The PDK used here is IHP SG13G2 with a modified .lib file: the timing, capacitance and power values were changed, while the .lef, .gds and wire RC files are unchanged. All results below are for the modified .lib, and differ from what the original PDK gives.

### src/rtl/key_debounce.sv
`default_nettype none
// +--------------------------------------------------------------------------+
// | Module   : key_debounce                                                  |
// | Brief    : N-channel key synchroniser/debouncer with press/release pulses |
// |            and lowest-index key code. Auto-repeat: KEY_DEBOUNCE_REPEAT_EN |
// | Revision : 1.0 - initial release                                         |
// +--------------------------------------------------------------------------+
module key_debounce #(
  parameter int N_KEYS          = 4,
  parameter int SYNC_STAGES     = 2,
  parameter int DEBOUNCE_CYCLES = 50000,
  parameter int REPEAT_DELAY    = 25000000,
  parameter int REPEAT_PERIOD   = 5000000
) (
  input  logic                      clk,
  input  logic                      rst_n,
  input  logic [N_KEYS-1:0]         key,
  output logic [N_KEYS-1:0]         pressed,
  output logic [N_KEYS-1:0]         press_pulse,
  output logic [N_KEYS-1:0]         release_pulse,
  output logic                      button_down,
  output logic [$clog2(N_KEYS)-1:0] key_code
);

  localparam int c_code_w = $clog2(N_KEYS);
  localparam int c_cnt_w  = $clog2(DEBOUNCE_CYCLES);
  localparam logic [c_cnt_w-1:0] c_cnt_max = c_cnt_w'(DEBOUNCE_CYCLES - 1);

`ifdef KEY_DEBOUNCE_REPEAT_EN
  localparam int c_rpt_max = (REPEAT_DELAY > REPEAT_PERIOD) ? REPEAT_DELAY : REPEAT_PERIOD;
  localparam int c_rpt_w   = $clog2(c_rpt_max + 1);
  localparam logic [c_rpt_w-1:0] c_rpt_delay_m1  = c_rpt_w'(REPEAT_DELAY - 1);
  localparam logic [c_rpt_w-1:0] c_rpt_period_m1 = c_rpt_w'(REPEAT_PERIOD - 1);
`endif

  if (N_KEYS < 2 || SYNC_STAGES < 2 || DEBOUNCE_CYCLES < 2 ||
      REPEAT_DELAY < 1 || REPEAT_PERIOD < 1) begin : g_param_check
    $error("key_debounce: illegal parameter value");
  end

  typedef enum logic [1:0] {
    S_IDLE         = 2'd0,
    S_PRESS_WAIT   = 2'd1,
    S_PRESSED      = 2'd2,
    S_RELEASE_WAIT = 2'd3
  } state_t;

  logic [N_KEYS-1:0]   w_s;
  logic [c_code_w-1:0] w_key_code;

  for (genvar gi = 0; gi < N_KEYS; gi++) begin : g_chan
    logic [SYNC_STAGES-1:0] r_sync;
    state_t                 r_state;
    logic [c_cnt_w-1:0]     r_cnt;
    logic                   r_pressed;
    logic                   r_press_pulse;
    logic                   r_release_pulse;
`ifdef KEY_DEBOUNCE_REPEAT_EN
    logic [c_rpt_w-1:0]     r_rpt;
    logic                   r_rpt_armed;
`endif

    // Raw key is active-low, so the flops reset to 1 (released).
    always_ff @(posedge clk or negedge rst_n) begin
      if (!rst_n) r_sync <= '1;
      else        r_sync <= {r_sync[SYNC_STAGES-2:0], key[gi]};
    end

    assign w_s[gi] = ~r_sync[SYNC_STAGES-1];

    always_ff @(posedge clk or negedge rst_n) begin
      if (!rst_n) begin
        r_state         <= S_IDLE;
        r_cnt           <= '0;
        r_pressed       <= 1'b0;
        r_press_pulse   <= 1'b0;
        r_release_pulse <= 1'b0;
`ifdef KEY_DEBOUNCE_REPEAT_EN
        r_rpt           <= '0;
        r_rpt_armed     <= 1'b0;
`endif
      end else begin
        r_press_pulse   <= 1'b0;
        r_release_pulse <= 1'b0;
        case (r_state)
          S_IDLE: begin
            if (w_s[gi]) begin
              r_state <= S_PRESS_WAIT;
              r_cnt   <= '0;
            end
          end
          S_PRESS_WAIT: begin
            if (!w_s[gi]) begin
              r_state <= S_IDLE;
            end else if (r_cnt == c_cnt_max) begin
              r_state       <= S_PRESSED;
              r_pressed     <= 1'b1;
              r_press_pulse <= 1'b1;
`ifdef KEY_DEBOUNCE_REPEAT_EN
              r_rpt         <= '0;
              r_rpt_armed   <= 1'b0;
`endif
            end else begin
              r_cnt <= r_cnt + 1'b1;
            end
          end
          S_PRESSED: begin
            if (!w_s[gi]) begin
              r_state <= S_RELEASE_WAIT;
              r_cnt   <= '0;
            end
`ifdef KEY_DEBOUNCE_REPEAT_EN
            // First repeat after the long delay, then at the shorter period.
            else if (r_rpt == (r_rpt_armed ? c_rpt_period_m1 : c_rpt_delay_m1)) begin
              r_press_pulse <= 1'b1;
              r_rpt         <= '0;
              r_rpt_armed   <= 1'b1;
            end else begin
              r_rpt <= r_rpt + 1'b1;
            end
`endif
          end
          S_RELEASE_WAIT: begin
            if (w_s[gi]) begin
              r_state <= S_PRESSED;
            end else if (r_cnt == c_cnt_max) begin
              r_state         <= S_IDLE;
              r_pressed       <= 1'b0;
              r_release_pulse <= 1'b1;
`ifdef KEY_DEBOUNCE_REPEAT_EN
              r_rpt           <= '0;
              r_rpt_armed     <= 1'b0;
`endif
            end else begin
              r_cnt <= r_cnt + 1'b1;
            end
          end
          default: r_state <= S_IDLE;
        endcase
      end
    end

    assign pressed[gi]       = r_pressed;
    assign press_pulse[gi]   = r_press_pulse;
    assign release_pulse[gi] = r_release_pulse;
  end

  // Descending scan so the lowest pressed index wins.
  always_comb begin
    w_key_code = '0;
    for (int i = N_KEYS - 1; i >= 0; i--) begin
      if (pressed[i]) w_key_code = c_code_w'(i);
    end
  end

  assign key_code    = w_key_code;
  assign button_down = |pressed;

endmodule
`default_nettype wire
### config.mk
export PLATFORM = ihp-sg13g2
export DESIGN_NAME = key_debounce
export DESIGN_NICKNAME = d
export VERILOG_FILES = /design/src/rtl/key_debounce.sv
export SDC_FILE = /design/constraint.sdc
export NUM_CORES = 1
export LEC_CHECK = 0
export BUFFER_PORTS_ARGS = -buffer_cell sg13g2_buf_2
export CAP_MARGIN = 20
export CORE_UTILIZATION = 55
export DETAILED_ROUTE_END_ITERATION = 16
export LIB_FILES = /design/modified/sg13g2_stdcell_typ_1p20V_25C.lib
export PLACE_DENSITY = 0.78
export SYNTH_ARGS = -nofsm -noshare
export SYNTH_HDL_FRONTEND = slang
export SYNTH_SLANG_ARGS = --single-unit
### constraint.sdc
create_clock -name clk -period 0.9 [get_ports clk]
set_input_delay 0.045 -clock clk [delete_from_list [all_inputs] [get_ports clk]]
set_output_delay 0.045 -clock clk [all_outputs]
set_load 0.02 [all_outputs]
### ihp-sg13g2_excerpts/config.mk
# From ihp-sg13g2/config.mk (excerpt)
# The design's config.mk overrides what is set with ?=.
export DONT_USE_CELLS += \
sg13g2_lgcp_1 \
sg13g2_sighold \
sg13g2_slgcp_1 \
sg13g2_dfrbp_2
export CORE_MARGIN ?= 17.5
export PLACE_DENSITY ?= 0.65
export MIN_ROUTING_LAYER    ?= Metal2
export MAX_ROUTING_LAYER    ?= Metal5
### ihp-sg13g2_excerpts/tech.lef
# From ihp-sg13g2/lef/sg13g2_tech.lef (excerpt)
LAYER Metal2
  TYPE ROUTING ;
  DIRECTION VERTICAL ;
  PITCH 0.48 ;
  WIDTH 0.20 ;
END Metal2
LAYER Metal3
  TYPE ROUTING ;
  DIRECTION HORIZONTAL ;
  PITCH 0.42 ;
  WIDTH 0.20 ;
END Metal3
LAYER Metal4
  TYPE ROUTING ;
  DIRECTION VERTICAL ;
  PITCH 0.48 ;
  WIDTH 0.20 ;
END Metal4
LAYER Metal5
  TYPE ROUTING ;
  DIRECTION HORIZONTAL ;
  PITCH 0.42 ;
  WIDTH 0.20 ;
END Metal5
# From ihp-sg13g2/lef/sg13g2_stdcell.lef (excerpt)
SITE CoreSite
  CLASS CORE ;
  SIZE 0.48 BY 3.78 ;
END CoreSite
### ihp-sg13g2_excerpts/setRC.tcl
# From ihp-sg13g2/setRC.tcl (excerpt)
# Resistance in kohm and capacitance in pF, per um of wire. Final timing uses extracted values instead.
set_layer_rc -layer Metal2 -resistance 2.53519E-03 -capacitance 1.69121E-04
set_layer_rc -layer Metal3 -resistance 1.54329E-03 -capacitance 1.82832E-04
set_layer_rc -layer Metal4 -resistance 6.31424E-04 -capacitance 1.66454E-04
set_layer_rc -layer Metal5 -resistance 6.84051E-04 -capacitance 8.57431E-05
set_wire_rc -signal -resistance 2.07259E-03 -capacitance 1.73072E-04
set_wire_rc -clock -resistance 2.48603E-03 -capacitance 1.44812E-04
### ihp-sg13g2_excerpts/modified/cells.lib
/* modified .lib (not the original values) */
/* Excerpt of the modified library that the flow read. It holds, for a selection of cell families,
   the type with the most total area after synthesis (run 1). Some cells of the worst setup path
   after layout (run 1) are included. Some of that path's arcs have their delay table, with only the
   index points near the path's slews and loads. Of an arc's conditions, only those that set its
   delay on the path are kept. Further tables are examples, with their first few index points only.
   Everything else is left out. */
/* /design/modified/sg13g2_stdcell_typ_1p20V_25C.lib (modified) */
library (sg13g2_stdcell_typ_1p20V_25C) {
  delay_model : table_lookup;
  capacitive_load_unit (1,pf);
  leakage_power_unit : "1pW";
  time_unit : "1ns";
  voltage_unit : "1V";
  nom_voltage : 1.2;
  power_lut_template (POWER_7x7ds1) {
    variable_1 : input_transition_time;
    variable_2 : total_output_net_capacitance;
  }
  lu_table_template (TIMING_DELAY_7x7ds1) {
    variable_1 : input_net_transition;
    variable_2 : total_output_net_capacitance;
  }
  power_lut_template (passive_POWER_7x1ds1) {
    variable_1 : input_transition_time;
  }
  cell (sg13g2_a21oi_1) {
    area : 9.072;
    cell_leakage_power : 67.5414;
    pin (Y) {
      direction : "output";
      function : "!((A1*A2)+B1)";
      timing () {
        related_pin : "A1";
        timing_sense : negative_unate;
        timing_type : combinational;
        cell_rise (TIMING_DELAY_7x7ds1) {
          index_1 ("0.0186, 0.0966");
          index_2 ("0.001, 0.0234, 0.039");
          values ( \
            "0.0337753, 0.128666, 0.19349", \
            "0.0523064, 0.152037, 0.217166" \
          );
        }
      }
    }
    pin (A1) {
      direction : "input";
      capacitance : 0.00325503;
    }
    pin (A2) {
      direction : "input";
      capacitance : 0.00329345;
    }
    pin (B1) {
      direction : "input";
      capacitance : 0.00310855;
    }
  }
  cell (sg13g2_and2_1) {
    area : 9.072;
    cell_leakage_power : 118.345;
    pin (X) {
      direction : "output";
      function : "(A*B)";
      timing () {
        related_pin : "A";
        timing_sense : positive_unate;
        timing_type : combinational;
        cell_rise (TIMING_DELAY_7x7ds1) {
          index_1 ("0.0186, 0.0966");
          index_2 ("0.001, 0.0234, 0.039");
          values ( \
            "0.052375, 0.106715, 0.14124", \
            "0.0778049, 0.132914, 0.167379" \
          );
        }
      }
    }
    pin (A) {
      direction : "input";
      capacitance : 0.00205947;
    }
    pin (B) {
      direction : "input";
      capacitance : 0.00205426;
    }
  }
  cell (sg13g2_buf_1) {
    area : 7.2576;
    cell_leakage_power : 94.8726;
    pin (X) {
      direction : "output";
      function : "A";
      internal_power () {
        related_pin : "A";
        rise_power (POWER_7x7ds1) {
          index_1 ("0.0186, 0.0966");
          index_2 ("0.001, 0.0234, 0.039");
          values ( \
            "0.00445725, 0.00477705, 0.00476883", \
            "0.00424558, 0.00450771, 0.00456761" \
          );
        }
      }
    }
    pin (A) {
      direction : "input";
      capacitance : 0.00201442;
    }
  }
  cell (sg13g2_buf_2) {
    area : 9.072;
    pin (X) {
      direction : "output";
      function : "A";
      timing () {
        related_pin : "A";
        timing_sense : positive_unate;
        timing_type : combinational;
        cell_rise (TIMING_DELAY_7x7ds1) {
          index_1 ("0.0966, 0.174, 0.3294");
          index_2 ("0.001, 0.0468");
          values ( \
            "0.100054, 0.176254", \
            "0.125974, 0.203759", \
            "0.163487, 0.245797" \
          );
        }
      }
    }
    pin (A) {
      direction : "input";
      capacitance : 0.00233114;
    }
  }
  cell (sg13g2_dfrbpq_1) {
    area : 48.9888;
    cell_leakage_power : 326.73;
    pin (Q) {
      direction : "output";
      function : "IQ";
    }
    pin (CLK) {
      direction : "input";
      capacitance : 0.00279738;
      internal_power () {
        rise_power (passive_POWER_7x1ds1) {
          index_1 ("0.0186, 0.0966, 0.174");
          values ( \
            "0.00961072, 0.00927463, 0.0092976" \
          );
        }
      }
    }
    pin (D) {
      direction : "input";
      capacitance : 0.00143382;
    }
    pin (RESET_B) {
      direction : "input";
      capacitance : 0.00513753;
    }
    ff (IQ,IQN) {
      clear : "RESET_B'";
      clocked_on : "CLK";
      next_state : "D";
    }
  }
  cell (sg13g2_dfrbpq_2) {
    area : 50.8032;
    pin (Q) {
      direction : "output";
      function : "IQ";
      timing () {
        related_pin : "CLK";
        timing_sense : non_unate;
        timing_type : rising_edge;
        cell_fall (TIMING_DELAY_7x7ds1) {
          index_1 ("0.0186, 0.0966, 0.174");
          index_2 ("0.001, 0.0468");
          values ( \
            "0.113421, 0.155835", \
            "0.138974, 0.181338", \
            "0.156188, 0.198549" \
          );
        }
      }
    }
    pin (CLK) {
      direction : "input";
      capacitance : 0.00280685;
    }
    pin (D) {
      direction : "input";
      capacitance : 0.00143751;
    }
    pin (RESET_B) {
      direction : "input";
      capacitance : 0.00518203;
    }
    ff (IQ,IQN) {
      clear : "RESET_B'";
      clocked_on : "CLK";
      next_state : "D";
    }
  }
  cell (sg13g2_inv_1) {
    area : 5.4432;
    cell_leakage_power : 39.062;
    pin (Y) {
      direction : "output";
      function : "!(A)";
      timing () {
        related_pin : "A";
        timing_sense : negative_unate;
        timing_type : combinational;
        cell_rise (TIMING_DELAY_7x7ds1) {
          index_1 ("0.0186, 0.0966, 0.174");
          index_2 ("0.001, 0.0234, 0.039");
          values ( \
            "0.0176856, 0.0730113, 0.110198", \
            "0.0342567, 0.109546, 0.148214", \
            "0.042535, 0.138486, 0.181664" \
          );
        }
      }
    }
    pin (A) {
      direction : "input";
      capacitance : 0.00232263;
    }
  }
  cell (sg13g2_mux2_1) {
    area : 18.144;
    cell_leakage_power : 98.5356;
    pin (X) {
      direction : "output";
      function : "(!S*A0)+(S*A1)";
      timing () {
        related_pin : "A0";
        timing_sense : positive_unate;
        timing_type : combinational;
        cell_rise (TIMING_DELAY_7x7ds1) {
          index_1 ("0.0186, 0.0966, 0.174");
          index_2 ("0.001, 0.0234");
          values ( \
            "0.0637652, 0.120764", \
            "0.0924288, 0.149696", \
            "0.111934, 0.169922" \
          );
        }
      }
    }
    pin (A0) {
      direction : "input";
      capacitance : 0.00239127;
    }
    pin (A1) {
      direction : "input";
      capacitance : 0.00248076;
    }
    pin (S) {
      direction : "input";
      capacitance : 0.00434327;
    }
  }
  cell (sg13g2_nand2b_1) {
    area : 9.072;
    pin (Y) {
      direction : "output";
      function : "!(!A_N*B)";
      timing () {
        related_pin : "A_N";
        timing_sense : positive_unate;
        timing_type : combinational;
        cell_fall (TIMING_DELAY_7x7ds1) {
          index_1 ("0.0186, 0.0966");
          index_2 ("0.001, 0.0234");
          values ( \
            "0.0532528, 0.134883", \
            "0.0806294, 0.162764" \
          );
        }
      }
    }
    pin (A_N) {
      direction : "input";
      capacitance : 0.00188343;
    }
    pin (B) {
      direction : "input";
      capacitance : 0.00254131;
    }
  }
  cell (sg13g2_nand3_1) {
    area : 9.072;
    cell_leakage_power : 34.0021;
    pin (Y) {
      direction : "output";
      function : "!(A*B*C)";
    }
    pin (A) {
      direction : "input";
      capacitance : 0.00241901;
    }
    pin (B) {
      direction : "input";
      capacitance : 0.00252797;
    }
    pin (C) {
      direction : "input";
      capacitance : 0.0025025;
    }
  }
  cell (sg13g2_nor2_1) {
    area : 7.2576;
    cell_leakage_power : 38.1448;
    pin (Y) {
      direction : "output";
      function : "!(A+B)";
      internal_power () {
        related_pin : "B";
        rise_power (POWER_7x7ds1) {
          index_1 ("0.0186, 0.0966, 0.174");
          index_2 ("0.001, 0.0234, 0.039");
          values ( \
            "0.00231879, 0.0027525, 0.0027551", \
            "0.0022322, 0.00248956, 0.00252643", \
            "0.00239216, 0.0024666, 0.00248637" \
          );
        }
      }
    }
    pin (A) {
      direction : "input";
      capacitance : 0.00270621;
    }
    pin (B) {
      direction : "input";
      capacitance : 0.00259796;
    }
  }
  cell (sg13g2_nor4_2) {
    area : 21.7728;
    pin (Y) {
      direction : "output";
      function : "!(A+B+C+D)";
      timing () {
        related_pin : "D";
        timing_sense : negative_unate;
        timing_type : combinational;
        cell_rise (TIMING_DELAY_7x7ds1) {
          index_1 ("0.0186, 0.0966");
          index_2 ("0.001, 0.0468, 0.078");
          values ( \
            "0.051058, 0.278729, 0.430192", \
            "0.0709605, 0.299735, 0.451784" \
          );
        }
      }
    }
    pin (A) {
      direction : "input";
      capacitance : 0.0051254;
    }
    pin (B) {
      direction : "input";
      capacitance : 0.00508827;
    }
    pin (C) {
      direction : "input";
      capacitance : 0.00504813;
    }
    pin (D) {
      direction : "input";
      capacitance : 0.00492523;
    }
  }
  cell (sg13g2_o21ai_1) {
    area : 9.072;
    cell_leakage_power : 64.5864;
    pin (Y) {
      direction : "output";
      function : "!((A1+A2)*B1)";
      timing () {
        related_pin : "B1";
        timing_sense : negative_unate;
        timing_type : combinational;
        when : "(!A1 * A2)";
        cell_rise (TIMING_DELAY_7x7ds1) {
          index_1 ("0.0186, 0.0966, 0.174");
          index_2 ("0.001, 0.0234");
          values ( \
            "0.0204448, 0.0810131", \
            "0.0389938, 0.11486", \
            "0.0487596, 0.143091" \
          );
        }
      }
    }
    pin (A1) {
      direction : "input";
      capacitance : 0.00259609;
    }
    pin (A2) {
      direction : "input";
      capacitance : 0.00257226;
    }
    pin (B1) {
      direction : "input";
      capacitance : 0.00247142;
    }
  }
  cell (sg13g2_or4_1) {
    area : 14.5152;
    cell_leakage_power : 70.7421;
    pin (X) {
      direction : "output";
      function : "(A+B+C+D)";
      timing () {
        related_pin : "D";
        timing_sense : positive_unate;
        timing_type : combinational;
        cell_fall (TIMING_DELAY_7x7ds1) {
          index_1 ("0.0186, 0.0966");
          index_2 ("0.001, 0.0234");
          values ( \
            "0.126645, 0.204695", \
            "0.149918, 0.228287" \
          );
        }
      }
    }
    pin (A) {
      direction : "input";
      capacitance : 0.00251021;
    }
    pin (B) {
      direction : "input";
      capacitance : 0.00242224;
    }
    pin (C) {
      direction : "input";
      capacitance : 0.00239046;
    }
    pin (D) {
      direction : "input";
      capacitance : 0.00231082;
    }
  }
  cell (sg13g2_xnor2_1) {
    area : 14.5152;
    cell_leakage_power : 93.4882;
    pin (Y) {
      direction : "output";
      function : "!(A^B)";
      timing () {
        related_pin : "A";
        timing_sense : non_unate;
        timing_type : combinational;
        cell_rise (TIMING_DELAY_7x7ds1) {
          index_1 ("0.0186, 0.0966");
          index_2 ("0.001, 0.0234");
          values ( \
            "0.0386212, 0.132355", \
            "0.0581758, 0.155194" \
          );
        }
      }
    }
    pin (A) {
      direction : "input";
      capacitance : 0.00460987;
    }
    pin (B) {
      direction : "input";
      capacitance : 0.00417241;
    }
  }
}
# results with the modified .lib
Cells and area after synthesis (run 1), for the excerpt's cell types:

Cells by type
* dfrbpq_1: number 92, area of all instances 4507.0 µm²
* nor2_1: number 59, area of all instances 428.2 µm²
* buf_1: number 41, area of all instances 297.6 µm²
* xnor2_1: number 20, area of all instances 290.3 µm²
* nand3_1: number 31, area of all instances 281.2 µm²
* inv_1: number 47, area of all instances 255.8 µm²
* o21ai_1: number 27, area of all instances 244.9 µm²
* mux2_1: number 9, area of all instances 163.3 µm²
* a21oi_1: number 15, area of all instances 136.1 µm²
* and2_1: number 9, area of all instances 81.6 µm²
* nand2b_1: number 8, area of all instances 72.6 µm²
* nor4_2: number 2, area of all instances 43.5 µm²
* buf_2: number 4, area of all instances 36.3 µm²
* or4_1: number 2, area of all instances 29.0 µm²
* types not in the excerpt (16): number 165, area of all instances 1735.9 µm²
* total: number 531, area of all instances 8603.4 µm²

Slew, load and delay along the final worst setup path (run 1):

With extracted wires. A load is pins plus wire; the timer also models wire resistance, so a delay can differ from the table's value at that load.

* path type: flip-flop to flip-flop
* launch clock arrival: 0.3443 ns

Arcs
* dfrbpq_2: pins CLK->Q, transitions rise->fall, wire delay to the input 0.0000 ns, input transition 0.0354 ns, fanout 2, load 0.0094 pF, arc delay 0.1267 ns, arrival at the output 0.4710 ns
* nand2b_1: pins A_N->Y, transitions fall->fall, wire delay to the input 0.0002 ns, input transition 0.0193 ns, fanout 1, load 0.0066 pF, arc delay 0.0737 ns, arrival at the output 0.5449 ns
* or4_1: pins D->X, transitions fall->fall, wire delay to the input 0.0001 ns, input transition 0.0438 ns, fanout 2, load 0.0168 pF, arc delay 0.1891 ns, arrival at the output 0.7341 ns
* nor4_2: pins D->Y, transitions fall->rise, wire delay to the input 0.0003 ns, input transition 0.0790 ns, fanout 5, load 0.0222 pF, arc delay 0.1722 ns, arrival at the output 0.9066 ns
* buf_2: pins A->X, transitions rise->rise, wire delay to the input 0.0002 ns, input transition 0.2011 ns, fanout 3, load 0.0119 pF, arc delay 0.1512 ns, arrival at the output 1.0581 ns
* o21ai_1: pins A2->Y, transitions rise->fall, wire delay to the input 0.0001 ns, input transition 0.0451 ns, fanout 1, load 0.0040 pF, arc delay 0.0472 ns, arrival at the output 1.1053 ns
* o21ai_1: pins B1->Y, transitions fall->rise, wire delay to the input 0.0000 ns, input transition 0.0391 ns, fanout 1, load 0.0061 pF, arc delay 0.0399 ns, arrival at the output 1.1453 ns

* data arrival time: 1.1453 ns
* data required time: 1.1589 ns
* setup slack: 0.0136 ns

# results with the modified .lib
==> flow_metrics.env, run 1 <==
export IMPL_powerDensity_nw_per_um2=780
export IMPL_hp_class="flip-flop to flip-flop"
export IMPL_syn_nets=537
export IMPL_ir_drop_mv=11.2
export IMPL_syn_cell_area_um2=8600
export IMPL_fin_area_um2=9810
export IMPL_grt_pass1_vias=3671
export IMPL_cts_tree="built"
export IMPL_die_h_um=160
export IMPL_wl_um=13300
export IMPL_ant_nets=0
export IMPL_pin_count=21
export IMPL_yosysSeqAreaShare_pct=52.4
export IMPL_cts_sinks=92
export IMPL_finalCritPeriodShare_pct=98.5
export IMPL_die_area_um2=25600
export IMPL_insertion_delay_ns=0.35
export IMPL_startpoint="g_chan[2].r_cnt[4]"
export IMPL_synthDominantCellAreaShare_pct=52.4
export IMPL_cp_arrival_ns=1.15
export IMPL_place_inst=574
export IMPL_syn_avg_cell_area_um2=16.2
export IMPL_hold_slack_ns=0.130
export IMPL_grt_pass1_wl_um=21800
export IMPL_synth_xor_xnor_area_share_pct=5.57
export IMPL_drt_initial_drc_count=266
export IMPL_cts_buffer_depth=2
export IMPL_place_hpwl_um=9590
export IMPL_antenna_cells=0
export IMPL_run_status="complete, but fails checks"
export IMPL_drc=0
export IMPL_worstReg2RegStart="g_chan[2].r_cnt[4]"
export IMPL_start_kind="flip-flop"
export IMPL_drv_fanout=1
export IMPL_drt_metal2_wl_um=7240
export IMPL_setup_tns_ns=0
export IMPL_fin_crit_ns=0.886
export IMPL_drv_cap=0
export IMPL_worstSetupEndpointType="flip-flop"
export IMPL_failed_checks="max-fanout violations"
export IMPL_layout_commonest_cell="dfrbpq_1"
export IMPL_utilization_pct=65.0
export IMPL_drv_slew=0
export IMPL_ys_types=30
export IMPL_p_leak_nw=214
export IMPL_clk_pin_slew_ns=0.04
export IMPL_root_buffer="buf_4"
export IMPL_fmax_mhz=1130
export IMPL_detailedRoute_firstPassIterationCount=4
export IMPL_area_delta_synth_final_pct=14.0
export IMPL_via_count=3868
export IMPL_wl_metal4_um=625
export IMPL_synth_area_top_cells="dfrbpq_1, nor2_1, buf_1, xnor2_1, nand3_1"
export IMPL_grt_total_usage_pct=7.15
export IMPL_num_rows=32
export IMPL_place_congestion=0.468
export IMPL_tightest_slew_ns=0.226
export IMPL_layout_drive_gt1_share_pct=15.2
export IMPL_stdcell_count=618
export IMPL_start_util_pct=57.0
export IMPL_wl_metal3_um=5440
export IMPL_cts_buffers=17
export IMPL_rsz0062_at_grt="yes"
export IMPL_max_slew_margin_rel_pct=91.0
export IMPL_yosysWarningCount=1
export IMPL_hold_violations=0
export IMPL_antenna_found_initial=0
export IMPL_hp_start="g_chan[2].r_sync[0]"
export IMPL_port_buffers=20
export IMPL_die_x_um=160
export IMPL_nets=622
export IMPL_synth_compound_area_share_pct=7.44
export IMPL_synth_ff_latch_count=92
export IMPL_nWellTaps=0
export IMPL_htreeDepth=4
export IMPL_yosys_area_top_type="dfrbpq_1"
export IMPL_place_area_um2=8980
export IMPL_grt_start_max_net_pins=17
export IMPL_synthMuxAreaShare_pct=1.90
export IMPL_finalSetupViolations=0
export IMPL_synth_comb_area_leader="simple AND/OR/NAND/NOR gates"
export IMPL_cp_data_required_time_ns=1.16
export IMPL_yosys_area_share_simple_pct=24.5
export IMPL_finClkSkew_ns=0.00592
export IMPL_wl_per_cell_um=21.5
export IMPL_cp_max_fo=5
export IMPL_synthCells=531
export IMPL_viasPerCell=6.26
export IMPL_coreArea_um2=15100
export IMPL_grt_overflow=0
export IMPL_mostFrequentLayoutCells="dfrbpq_1, buf_1, nor2_1"
export IMPL_path_class="flip-flop to flip-flop"
-- Yosys cell counts, drive strengths merged --
master	instances
a21o	9
a21oi	15
a221oi	1
a22oi	12
and2	9
and3	6
and4	4
buf	52
dfrbpq	92
inv	47
mux2	9
nand2	34
nand2b	8
nand3	31
nand3b	2
nand4	20
nor2	59
nor2b	13
nor3	28
nor4	15
o21ai	27
or2	2
or3	1
or4	2
xnor2	20
xor2	13
-- per-layer routing --
layer   up-vias  global-route usage [%]  part of all wire (%)
Metal3      137                    10.3                    41
Metal1     2009                       -                     -
Metal2     1722                    19.4                    54
Metal5        -                       0                     0
Metal4        0                       0                   4.7
-- cell type report --
class                   count  area [µm²]
clock buffers              21         450
fillers                   727        5290
inverters                  47         261
multi-input cells         340        3530
flip-flops and latches     92        4520
repair buffers            118        1050
-- sequential cells by signal, summed over array words and instances, names as in the netlist --
register                count
g_chan.r_cnt               64
g_chan.r_pressed            4
g_chan.r_sync               8
g_chan.r_state              8
g_chan.r_press_pulse        4
g_chan.r_release_pulse      4
-- critical path, stage by stage (launching register included) --
cell      delay, ns
dfrbpq_2       0.13
nand2b_1       0.07
or4_1          0.19
nor4_2         0.17
buf_2          0.15
o21ai_1        0.05
o21ai_1        0.04
-- where the power goes --
part | switching (W) | total, W | internal (W)
clock network | 0.000953 | 0.00212 | 0.00117
logic | 0.000281 | 0.000455 | 0.000173
registers | 0.0000667 | 0.00507 | 0.00500
-- cell families (layout without fill, tap and decap cells) --
logic type / after synthesis / after routing
flip-flops: 92 / 92
XOR/XNOR: 33 / 33
AO/OA/AOI/OAI: 64 / 64
buffers and inverters: 99 / 186
multiplexers: 9 / 9
AND/OR/NAND/NOR: 234 / 234
-- final timing paths --
path	slack [ns]	endpoint	cells past startpoint
setup / recovery	0.01	g_chan[2].r_cnt[2]	6
hold / removal	0.13	g_chan[2].r_sync[1]	0
setup reg to reg	0.01	g_chan[2].r_cnt[2]	6
hold reg to reg	0.13	g_chan[2].r_sync[1]	0
max in group asynchronous	0.22	g_chan[1].r_cnt[7]	4
min in group asynchronous	0.34	g_chan[3].r_pressed	2
-- stage by stage --
| stage | total power (W) | setup slack (ns) |
|---|---|---|
| floorplan | 0.00538 | -0.0345 |
| global placement | 0.00551 | 0.0515 |
| finish | 0.00765 | 0.0136 |
| global route | 0.00794 | -0.0974 |
| CTS | 0.00767 | 0.00945 |
| detailed placement | 0.00554 | -0.00653 |
-- repair_timing --
item	CTS	global route
setup endpoints to repair	6	44
setup buffers	2	16
gates resized for setup	1	31
hold endpoints to repair	6	0
hold buffers	5	0
pin swaps	2	20
No activity file was read; power rests on OpenSTA's default activity.
==> run 2, diff against run 1 <==
Settings changed: SETUP_SLACK_MARGIN from default to 0.4.
# results with the modified .lib
==> run 2 against run 1 <==
Net effect: the run ends with max-fanout violations, negative setup slack unresolved; clock power increased by 8%; first-iteration DRC count increased by 41%; global-route usage increased by 1.0 points; core utilization increased by 11 points; final area increased by 18%; flip-flop and latch count unchanged; worst setup slack got worse by 0.032 ns; non-clock buffer count increased by 61; combinational power increased by 47%; clock skew increased by 0.0067 ns; critical endpoint is now g_chan[1].r_cnt[15].
==> flow_metrics.env, run 2 (same netlist as run 1, synthesis figures left out) <==
export IMPL_cp_arrival_ns=1.19
export IMPL_cp_max_fo=3
export IMPL_drv_fanout=1
export IMPL_start_kind="flip-flop"
export IMPL_hold_slack_ns=0.0738
export IMPL_wl_per_cell_um=25.6
export IMPL_r2r_cells=6
export IMPL_tightest_slew_ns=0.250
export IMPL_cts_sinks=92
export IMPL_root_buffer="buf_4"
export IMPL_grt_start_max_net_pins=17
export IMPL_coreArea_um2=15100
export IMPL_layout_drive_gt1_share_pct=34.4
export IMPL_grtUsagemetal3_pct=11.5
export IMPL_finalCritPeriodShare_pct=102
export IMPL_cp_data_required_time_ns=1.17
export IMPL_largest_register="g_chan.r_cnt"
export IMPL_ir_drop_mv=8.90
export IMPL_place_congestion=0.472
export IMPL_layout_commonest_cell="buf_1"
export IMPL_hold_violations=0
export IMPL_fin_ws_ns=-0.0182
export IMPL_area_delta_synth_final_pct=34.0
export IMPL_die_h_um=160
export IMPL_hp_class="primary input to async pin"
export IMPL_fin_crit_ns=0.918
export IMPL_htreeDepth=4
export IMPL_antenna_found_initial=0
export IMPL_path_class="flip-flop to flip-flop"
export IMPL_drt_initial_drc_count=374
export IMPL_grt_pass1_vias=4041
export IMPL_utilization_pct=76.4
export IMPL_grt_total_usage_pct=8.18
export IMPL_die_area_um2=25600
export IMPL_die_x_um=160
export IMPL_viasPerCell=6.35
export IMPL_antenna_cells=0
export IMPL_powerDensity_nw_per_um2=700
export IMPL_drc=0
export IMPL_max_slew_margin_rel_pct=90.0
export IMPL_use_metal4_pct=0.0705
export IMPL_insertion_delay_ns=0.35
export IMPL_mostFrequentLayoutCells="buf_1, buf_8, dfrbpq_1"
export IMPL_grt_util_metal2_pct=22.5
export IMPL_largest_register_ffs=64
export IMPL_reg_largest_list="g_chan.r_cnt x64, g_chan.r_state x8, g_chan.r_sync x8"
export IMPL_ant_nets=0
export IMPL_fmax_mhz=1090
export IMPL_nets=683
export IMPL_worstSetupEndpointType="flip-flop"
export IMPL_pin_count=21
export IMPL_run_status="complete, but fails checks"
export IMPL_clk_pin_slew_ns=0.04
export IMPL_nWellTaps=0
export IMPL_rsz0062_at_grt="yes"
export IMPL_drv_cap=0
export IMPL_finalSetupViolations=3
export IMPL_wl_um=17600
export IMPL_cts_buffer_depth=2
export IMPL_num_rows=32
export IMPL_place_hpwl_um=9810
export IMPL_grt_overflow=0
export IMPL_detailedRoute_firstPassIterationCount=4
export IMPL_finClkSkew_ns=0.0126
export IMPL_start_util_pct=57.0
export IMPL_via_count=4360
export IMPL_drv_slew=0
export IMPL_busiest_layer="Metal2"
export IMPL_cts_tree="built"
export IMPL_port_buffers=20
export IMPL_grt_pass1_wl_um=24900
export IMPL_setup_tns_ns=-0.0368
export IMPL_p_leak_nw=204
export IMPL_failed_checks="max-fanout violations, negative setup slack"
export IMPL_cts_buffers=17
[run 2: cell count changes in the layout (fill, tap and decap cells not counted), moves of 6 or more]
cell	previous run	this run
buf_2	38	31
dfrbpq_1	85	49
nor3_2	5	19
nor3_1	23	9
nor2_1	59	39
buf_16	0	6
nand2_1	30	15
dfrbpq_2	7	43
buf_8	19	56
nor2_2	0	20
inv_1	46	40
nand2_2	4	19
buf_1	68	101
[run 2: timing repair]
action,4_1_cts,5_1_grt
endpoints found under the hold margin,5,0
pin swaps,54,43
endpoints found under the setup margin,99,99
hold buffers,5,0
resized for setup,99,89
setup buffers,50,42
[run 2: final timing paths]
kind | endpoint | from | slack [ns]
worst max-delay path | g_chan[1].r_cnt[15] | g_chan[1].r_cnt[3] | -0.02
worst min-delay path | g_chan[1].r_state[0] | rst_n | 0.07
worst max register to register | g_chan[1].r_cnt[15] | g_chan[1].r_cnt[3] | -0.02
worst min register to register | g_chan[3].r_sync[1] | g_chan[3].r_sync[0] | 0.13
max in group asynchronous | g_chan[2].r_cnt[2] | rst_n | 0.50
min in group clk | g_chan[3].r_sync[1] | g_chan[3].r_sync[0] | 0.13
[run 2: cell type report]
cell class              count  area (µm²)
fillers                   525        3570
clock buffers              29         508
flip-flops and latches     92        4580
inverters                  47         279
multi-input cells         340        3850
repair buffers            179        2310
[run 2: metrics by stage]
stage / instances / power (W) / worst slack (ns) / instance area, µm²
global placement: 559 / 0.00551 / 0.0586 / 9110
CTS: 645 / 0.00795 / 0.0516 / 10600
floorplan: 531 / 0.00543 / -0.0304 / 9090
global route: 687 / 0.00835 / -0.131 / 11500
finish: 687 / 0.00807 / -0.0182 / 11500
detailed placement: 561 / 0.00555 / -0.00382 / 9120
[run 2: power breakdown]
group          internal (W)  switching, W
combinational      0.000326      0.000343
sequential          0.00502      0.000102
clock               0.00125       0.00103
total               0.00660       0.00147
[run 2: layer usage]
layer,up-vias,wire length [µm]
Metal5,-,17
Metal4,5,1050
Metal3,204,6560
Metal2,2007,9990
Metal1,2144,-
[run 2: worst max-delay path, cell delays in order (launching register included)]
cell and delay (ns):
dfrbpq_1 0.14, nand4_1 0.16, nor4_2 0.15, nand4_1 0.14, buf_1 0.12, o21ai_1 0.07
a21oi_1 0.05
==> run 3, diff against run 2 <==
Settings changed: CORE_ASPECT_RATIO from default to 1.4.
# results with the modified .lib
==> run 3 against run 2 <==
Net effect: clock-buffer cell count grew 3; non-clock buffer count rose by 2; via count fell by 2.0%; sequential power about the same; global-route usage up 0.56 points; first-iteration DRC count shrank 24%; routed wire length shrank 3.2%; combinational power grew 13%; register-to-register slack improved by 0.04 ns; the flow finishes with violations (max-fanout violations); cell count rose by 0.73%; highest routed layer is now Metal4; clock power grew 55%.
==> flow_metrics.env, run 3 (same netlist as run 1, synthesis figures left out) <==
export IMPL_area_delta_synth_final_pct=37.0
export IMPL_drt_metal2_wl_um=10200
export IMPL_layout_commonest_cell="buf_1"
export IMPL_worstSetupEndpointType="flip-flop"
export IMPL_crit_chain="nor2b_2, nand4_1, nor4_2, buf_1, buf_1, buf_2, o21ai_1"
export IMPL_clk_pin_slew_ns=0.03
export IMPL_die_h_um=183
export IMPL_cts_tree="built"
export IMPL_root_buffer="buf_8"
export IMPL_r2r_cells=7
export IMPL_start_kind="flip-flop"
export IMPL_pin_count=21
export IMPL_grt_total_usage_pct=8.74
export IMPL_detailedRoute_firstPassIterationCount=4
export IMPL_worstReg2RegStart="g_chan[1].r_cnt[6]"
export IMPL_hold_violations=0
export IMPL_cp_max_fo=4
export IMPL_drv_fanout=1
export IMPL_die_x_um=141
export IMPL_crit_top_cell="buf_1"
export IMPL_stdcell_count=692
export IMPL_antenna_found_initial=0
export IMPL_setup_tns_ns=0
export IMPL_start_util_pct=57.0
export IMPL_port_buffers=20
export IMPL_grt_start_max_net_pins=17
export IMPL_rr_endpoint="g_chan[1].r_state[1]"
export IMPL_wl_metal4_um=998
export IMPL_failed_checks="max-fanout violations"
export IMPL_cts_buffer_depth=2
export IMPL_place_hpwl_um=9700
export IMPL_ir_drop_mv=10.8
export IMPL_run_status="complete, but fails checks"
export IMPL_mostFrequentLayoutCells="buf_1, dfrbpq_2, dfrbpq_1"
export IMPL_via_count=4273
export IMPL_wl_metal3_um=5870
export IMPL_fmax_mhz=1130
export IMPL_tightest_slew_ns=0.249
export IMPL_place_congestion=0.496
export IMPL_slowest_stage="nor4_2"
export IMPL_cp_arrival_ns=1.10
export IMPL_fin_area_um2=11800
export IMPL_rsz0062_at_grt="yes"
export IMPL_path_class="flip-flop to flip-flop"
export IMPL_cp_data_required_time_ns=1.12
export IMPL_drv_slew=0
export IMPL_powerDensity_nw_per_um2=801
export IMPL_viasPerCell=6.17
export IMPL_max_slew_margin_rel_pct=90.1
export IMPL_nWellTaps=0
export IMPL_wl_um=17000
export IMPL_nets=685
export IMPL_grt_pass1_vias=4110
export IMPL_coreArea_um2=15100
export IMPL_grt_overflow=0
export IMPL_finalCritPeriodShare_pct=98.1
export IMPL_wl_per_cell_um=24.6
export IMPL_cts_sinks=92
export IMPL_die_area_um2=25700
export IMPL_hp_class="primary input to async pin"
export IMPL_drt_initial_drc_count=285
export IMPL_largest_register="g_chan.r_cnt"
export IMPL_num_rows=38
export IMPL_layout_drive_gt1_share_pct=34.1
export IMPL_slowest_delay_ns=0.15
export IMPL_drc=0
export IMPL_htreeDepth=4
export IMPL_finalSetupViolations=0
export IMPL_drv_cap=0
export IMPL_p_leak_nw=200
export IMPL_grt_pass1_wl_um=25800
export IMPL_reg_largest_list="g_chan.r_cnt x64, g_chan.r_state x8, g_chan.r_sync x8"
export IMPL_r2r_slack_ns=0.02
export IMPL_place_inst=556
export IMPL_antenna_cells=0
export IMPL_largest_register_ffs=64
export IMPL_fin_crit_ns=0.883
export IMPL_place_area_um2=9100
export IMPL_finClkSkew_ns=0.00904
export IMPL_insertion_delay_ns=0.31
export IMPL_ant_nets=0
export IMPL_cts_buffers=17
## run 3: cell count changes in the layout (fill, tap and decap cells not counted), sizes merged
| cell | before | now |
|---|---|---|
| buf | 203 | 208 |
## run 3: cell type report
cell class | instances | area [µm²]
Clock buffer | 32 | 887
Sequential cell | 92 | 4590
Fill cell | 526 | 3310
Timing Repair Buffer | 181 | 2220
Inverter | 47 | 272
Multi-Input combinational cell | 340 | 3810
## run 3: worst max-delay path: cells and delay by family, from the launching register on
family,cells,cell delay (ns)
AOI/OAI and AO/OA,1,0.04
buffers and inverters,3,0.27
DFF,1,0.13
and+or+nand+nor,3,0.36
## run 3: repair_timing
action / 4_1_cts / 5_1_grt
cloned: 0 / 0
resized for setup: 113 / 51
setup buffers: 70 / 29
pin swaps: 60 / 47
endpoints found under the hold margin: 6 / 0
hold buffers: 5 / 0
setup endpoints to repair: 99 / 99
## run 3: power by group
group / total, W / internal (W) / switching, W
clock network: 0.00354 / 0.00230 / 0.00124
registers: 0.00514 / 0.00504 / 0.0000973
logic: 0.000758 / 0.000379 / 0.000379
## run 3: how the worst max path moves through the flow
| stage | from | endpoint | slack, ns | depth (start not counted) |
|---|---|---|---|---|
| floorplan | g_chan[1].r_cnt[2] | g_chan[1].r_cnt[15] | -0.03 | 7 |
| global placement | g_chan[1].r_cnt[6] | g_chan[1].r_cnt[0] | 0.06 | 6 |
| detailed placement | g_chan[1].r_cnt[0] | g_chan[1].r_pressed | -0.01 | 5 |
| CTS | g_chan[1].r_cnt[3] | g_chan[1].r_cnt[15] | 0.05 | 6 |
| global route | g_chan[1].r_cnt[6] | g_chan[1].r_state[1] | -0.07 | 7 |
| finish | g_chan[1].r_cnt[6] | g_chan[1].r_state[1] | 0.02 | 7 |
## run 3: through the flow
| stage | utilization (%) | setup WS, ns | hold WS, ns | total power (W) |
|---|---|---|---|---|
| 6_report | 78.0 | 0.0175 | 0.0550 | 0.00944 |
| 2_1_floorplan | - | -0.0304 | 0.0822 | 0.00543 |
| 4_1_cts | 74.5 | 0.0538 | 0.0372 | 0.00934 |
| 5_1_grt | 78.0 | -0.0693 | 0.0579 | 0.00971 |
| 3_5_place_dp | 60.3 | -0.0135 | 0.124 | 0.00554 |
| 3_3_place_gp | 60.3 | 0.0602 | 0.124 | 0.00551 |
## run 3: layer usage
layer | up-vias | track usage [%] | part of all wire (%)
Metal4 | 0 | 0.196 | 5.9
Metal2 | 1971 | 25.7 | 60
Metal3 | 149 | 10.9 | 34
Metal1 | 2153 | - | -
Metal5 | - | 0 | 0
